===== config.mk =====
export PLATFORM = asap7
export DESIGN_NAME = icache_rv32
export DESIGN_NICKNAME = d
export VERILOG_FILES = /design/src/rtl/icache_rv32_pkg.sv /design/src/rtl/icache_rv32_mem.sv /design/src/rtl/icache_rv32.sv
export SDC_FILE = /design/constraint.sdc
export NUM_CORES = 2
export LEC_CHECK = 0
export BUFFER_PORTS_ARGS = -buffer_cell BUFx2_ASAP7_75t_R
export CAP_MARGIN = 10
export CORE_MARGIN = 1
export CORE_UTILIZATION = 50
export CORNER = BC
export CTS_CLUSTER_SIZE = 30
export DETAILED_ROUTE_END_ITERATION = 10
export PLACE_DENSITY = 0.68
export SYNTH_ARGS = -nofsm -noshare
export SYNTH_HDL_FRONTEND = slang
export SYNTH_HIERARCHICAL = 1
export SYNTH_MINIMUM_KEEP_SIZE = 0
export SYNTH_SLANG_ARGS = --single-unit

===== constraint.sdc =====
# times in ps, capacitances in fF
create_clock -name iCLK -period 510 [get_ports iCLK]
set_input_delay 51 -clock iCLK [delete_from_list [all_inputs] [get_ports iCLK]]
set_output_delay 51 -clock iCLK [all_outputs]
set_load 10 [all_outputs]

===== src/rtl/icache_rv32_pkg.sv =====
// Shared RV32 constants and the I-cache controller state encoding.
package icache_rv32_pkg;

  localparam int unsigned XLEN = 32;
  localparam logic [XLEN-1:0] RV32_NOP = 32'h0000_0013;

  typedef enum logic [1:0] {
    IC_IDLE      = 2'd0,
    IC_REFILL    = 2'd1,
    IC_FILL_DONE = 2'd2
  } ic_state_e;

endpackage


===== src/rtl/icache_rv32_mem.sv =====
// Tag and data storage for the direct-mapped I-cache: async read, synchronous write.
module icache_mem_rv32
  import icache_rv32_pkg::*;
#(
  parameter int unsigned LINES = 16,
  parameter int unsigned WORDS = 4,
  parameter int unsigned TW    = 24
) (
  input  logic                     clk_i,
  input  logic [$clog2(LINES)-1:0] rd_idx_i,
  input  logic [$clog2(WORDS)-1:0] rd_off_i,
  output logic [XLEN-1:0]          rd_data_o,
  output logic [TW-1:0]            rd_tag_o,
  input  logic [$clog2(LINES)-1:0] wr_idx_i,
  input  logic                     wr_data_en_i,
  input  logic [$clog2(WORDS)-1:0] wr_off_i,
  input  logic [XLEN-1:0]          wr_data_i,
  input  logic                     wr_tag_en_i,
  input  logic [TW-1:0]            wr_tag_i
);

  logic [XLEN-1:0] data_q [LINES][WORDS];
  logic [TW-1:0]   tag_q  [LINES];

  always_ff @(posedge clk_i) begin
    if (wr_data_en_i) data_q[wr_idx_i][wr_off_i] <= wr_data_i;
    if (wr_tag_en_i)  tag_q[wr_idx_i]            <= wr_tag_i;
  end

  assign rd_data_o = data_q[rd_idx_i][rd_off_i];
  assign rd_tag_o  = tag_q[rd_idx_i];

endmodule


===== src/rtl/icache_rv32.sv =====
// Direct-mapped RV32 instruction cache; combinational hit path, line refill over REQ/ACK.
module icache_rv32
  import icache_rv32_pkg::*;
#(
  parameter int unsigned LINES = 16,
  parameter int unsigned WORDS = 4
) (
  input  logic            iCLK,
  input  logic            iRST,
  input  logic [XLEN-1:0] iPCADDR,
  output logic [XLEN-1:0] oINSTR,
  output logic            oStallI,
  input  logic            iFLUSH,
  output logic [XLEN-1:0] oMemADDR,
  output logic            oMemREQ,
  input  logic            iMemACK,
  input  logic [XLEN-1:0] iMemDATA
);

  localparam int unsigned OB = $clog2(WORDS);
  localparam int unsigned IB = $clog2(LINES);
  localparam int unsigned TW = XLEN - OB - IB - 2;

  ic_state_e       state_q;
  logic [LINES-1:0] valid_q;
  logic [TW-1:0]   ltag_q;
  logic [IB-1:0]   lidx_q;
  logic [OB-1:0]   cnt_q;
  logic            fpend_q;
  logic            req_q;
  logic [XLEN-1:0] addr_q;

  logic [OB-1:0]   pc_off;
  logic [IB-1:0]   pc_idx;
  logic [TW-1:0]   pc_tag;
  logic [XLEN-1:0] rd_data;
  logic [TW-1:0]   rd_tag;
  logic            hit;
  logic            data_we;
  logic            tag_we;
  logic            unused_pc;

  assign pc_off    = iPCADDR[OB+1:2];
  assign pc_idx    = iPCADDR[OB+IB+1:OB+2];
  assign pc_tag    = iPCADDR[XLEN-1:OB+IB+2];
  assign unused_pc = ^iPCADDR[1:0];

  assign hit     = valid_q[pc_idx] && (rd_tag == pc_tag) && (state_q == IC_IDLE);
  assign oStallI = ~hit;
  assign oINSTR  = hit ? rd_data : RV32_NOP;
  assign oMemREQ  = req_q;
  assign oMemADDR = addr_q;

  assign data_we = iRST && (state_q == IC_REFILL) && iMemACK;
  assign tag_we  = iRST && (state_q == IC_FILL_DONE);

  icache_mem_rv32 #(
    .LINES (LINES),
    .WORDS (WORDS),
    .TW    (TW)
  ) u_mem (
    .clk_i        (iCLK),
    .rd_idx_i     (pc_idx),
    .rd_off_i     (pc_off),
    .rd_data_o    (rd_data),
    .rd_tag_o     (rd_tag),
    .wr_idx_i     (lidx_q),
    .wr_data_en_i (data_we),
    .wr_off_i     (cnt_q),
    .wr_data_i    (iMemDATA),
    .wr_tag_en_i  (tag_we),
    .wr_tag_i     (ltag_q)
  );

  always_ff @(posedge iCLK) begin
    if (!iRST) begin
      state_q <= IC_IDLE;
      valid_q <= '0;
      cnt_q   <= '0;
      fpend_q <= 1'b0;
      req_q   <= 1'b0;
      addr_q  <= '0;
    end else begin
      case (state_q)
        IC_IDLE: begin
          if (!hit && !iFLUSH) begin
            state_q         <= IC_REFILL;
            ltag_q          <= pc_tag;
            lidx_q          <= pc_idx;
            cnt_q           <= '0;
            req_q           <= 1'b1;
            addr_q          <= {pc_tag, pc_idx, {(OB+2){1'b0}}};
            valid_q[pc_idx] <= 1'b0;
          end
        end
        IC_REFILL: begin
          if (iMemACK) begin
            if (cnt_q == OB'(WORDS-1)) begin
              req_q   <= 1'b0;
              state_q <= IC_FILL_DONE;
            end else begin
              cnt_q  <= cnt_q + 1'b1;
              addr_q <= addr_q + 32'd4;
            end
          end
        end
        IC_FILL_DONE: begin
          valid_q[lidx_q] <= ~fpend_q;
          fpend_q         <= 1'b0;
          state_q         <= IC_IDLE;
        end
        default: state_q <= IC_IDLE;
      endcase
      // A flush in FILL_DONE needs no pending flag: clearing all valids here already covers the line.
      if (iFLUSH) begin
        valid_q <= '0;
        if (state_q == IC_REFILL) fpend_q <= 1'b1;
      end
    end
  end

endmodule

==> results.cfg <==
[place]
dp_hpwl_um = 26900
dp_slack_ps = -15.7
dp_cells = 13200
gp_congestion = 0.591
portBuffers = 129

[finish]
fin_nets = 12900
final_common_cell = AO21x1
area_delta_synth_final_pct = 3.87
utilization_pct = 52.1
layout_common_cells = AO21x1 (2765), DFFHQNx1 (2512), NOR2x1 (2467)
final_cells = 13600
num_antenna_cells = 0
drive_gt1_share_pct = 20.5
num-fill-cells = 16000

[sta]
max-slew-margin-rel_pct = 8.66
rsz0062_at_grt = yes
worst_slew_pin_slew_ps = 292
drv_slew = 0
finalClockSkew_ps = 10.6
max_freq_mhz = 1920
min_period_over_period_pct = 102
hold_viol_final = 0
fin_ws_ps = -12.0
setup_violations = 32
holdWs_ps = 19.2
layout_min_cycle_time_ps = 522

[worst_setup_path]
cp_max_fo = 66
start_kind = input port
critPathTopFamily = buffers and inverters
cp_slowest_stage_delay_ps = 40
path_cells = BUFx8 -> INVx11 -> BUFx3 -> OA211x2 -> OR3x1 -> AND3x1 -> AO21x1 -> XOR2x2 -> OR5x1 -> OR4x1 -> NOR2x1 -> BUFx6f -> BUFx12f -> AND2x4 -> BUFx12f
critPathSlowestCell = BUFx3
cp-end-kind = primary output
cp_common_cell = BUFx12f
cp_data_arrival_time_ps = 471
worstPathRequired_ps = 459
crit_buf_inv = 6
worstSetupPathType = input port to primary output

[floorplanning]
row_count = 215
die_x_um = 60.2
die_area_um2 = 3620
io_pins = 134
fp.dieH_um = 60.2
start_util_pct = 50.2
core_um2 = 3370

[synth]
yosys_warnings = 33
ys_seq_area_share_pct = 43.3
ys.flop_type = DFFHQNx1
synth_top_area_share_pct = 43.3
synth.area.top_cells = DFFHQNx1 (43%), AO21x1 (14%), NOR2x1 (13%)
yosys_register_bits = 2512
yosys.area.top_type = DFFHQNx1
syn_area_um2 = 1690
synth_cells = 13400
synthArstFlopShare_pct = 0
postSynthAreaPerCell_um2 = 0.126
yosysUniqueCellTypes = 43

[drt]
wire_per_inst_um = 3.18
ant_nets = 0
first_iter_violations = 3121
drc = 0
vias = 117000
vias_per_cell = 8.62
first_pass_iters = 5
wirelength_um = 43300

[clock_network]
cts_buffer_depth = 4
clk_pin_slew_ps = 15
cts_tree = done
cts-buffers-inserted = 136
root_buffer = BUFx16f
clkLatencyLatePin_ps = 97
htreeDepth = 4
cts_sinks = 2512

[power]
fin_total_pwr_mw = 19.2
p_leak_nw = 1150
peakVddDrop_mv = 5.07
power_density_nw_per_um2 = 10900

[grt]
grt_overflow_total = 0
grt_pass1_vias = 102000
grt_max_degree = 87
grt_pass1_wl_um = 62200
grt_usage_pct = 13.7

[status]
failed_checks = negative setup slack
outcome = finished with violations

[hold_path]
hold_class = input port to flip-flop

[run]
maxCapViolCount = 0
-- sequential cells by signal (all words and copies together) (netlist names), 2 cells and up --
name          cells
oMemADDR         30
lidx_q            4
u_mem/data_q   2048
state_q           2
u_mem/tag_q     384
cnt_q             2
ltag_q           24
valid_q          16
-- metal layers --
layer	track usage (%)	wire length [µm]	vias up	share of wire [%]
M1	-	-	43600	-
M2	33.9	16500	65300	38
M3	28.4	20900	8107	48
M4	2.70	5200	512	12
M5	1.60	701	10	1.6
M6	0	9	2	0.021
M7	0	4	-	0.0092
-- cell usage after synthesis (81+ instances only) --
| master | count |
|---|---|
| OA211x2 | 969 |
| OR4x1 | 162 |
| NOR2x1 | 2467 |
| BUFx3 | 81 |
| AOI211x1 | 133 |
| OA21x2 | 128 |
| AO21x1 | 2765 |
| DFFHQNx1 | 2512 |
| NAND2x1 | 975 |
| OR2x2 | 202 |
| AND3x1 | 117 |
| AND2x2 | 299 |
| OR3x1 | 110 |
| BUFx2 | 1195 |
| INVx1 | 864 |
-- power by group --
group          switching (mW)  internal, mW
Combinational            1.37          1.52
Sequential              0.550          8.72
Clock                    2.78          4.23
Total                    4.70          14.5
-- logic make-up (layout without fill, tap and decap cells) --
logic type	Yosys count	count (layout)	share of synthesized area, %
other	1	2	0.00259
flip-flops	2512	2512	43.3
buffers and inverters	2174	1763	8.07
XOR/XNOR	23	23	0.218
AO/OA/AOI/OAI	4289	4289	25.5
AND/OR/NAND/NOR	4385	4385	22.9
-- stage by stage --
stage                     cell area [µm²]  TNS [ps]
after CTS                            1760      -426
after floorplan                      1690         0
after global routing                 1760      -736
final                                1760      -320
after detailed placement             1660      -330
after global placement               1660      -338
-- worst paths after layout --
kind / startpoint / cells past startpoint / slack [ps] / endpoint
min reg2reg: oMemADDR[14] / 1 / 43 / oMemADDR[14]
max reg2reg: state_q[0] / 8 / 98 / u_mem/data_q[13][30]
max: iPCADDR[4] / 15 / -12 / oINSTR[20]
min: iMemDATA[26] / 3 / 19 / u_mem/data_q[0][90]
-- cell type report --
class | count | area, µm² | area share, %
repair buffers | 655 | 66.6 | 3.79
multi-input cells | 8697 | 824 | 46.9
tie cells | 2 | 0.0875 | 0.00498
well taps | 647 | 18.9 | 1.07
inverters | 866 | 38.2 | 2.17
clock inverters | 34 | 4.80 | 0.273
flip-flops and latches | 2512 | 732 | 41.7
clock buffers | 208 | 71.8 | 4.09
-- what timing repair did --
action,in CTS,in global routing
pin swaps,5,4
setup buffers,1,5
hold buffers,130,0
gates resized for setup,119,16
gates cloned,1,0
endpoints found under the setup margin,30,30
hold endpoints to repair,471,0
-- worst register-to-register path, stage delays in order (launching register included) --
cell and delay [ps]:
DFFHQNx1 57, INVx1 16, AND2x2 46, AND3x1 42
AND3x1 63, AND2x2 83, BUFx3 55, NOR2x1 28
AO21x1 17
Note: power is estimated with default switching activity, not from simulation.
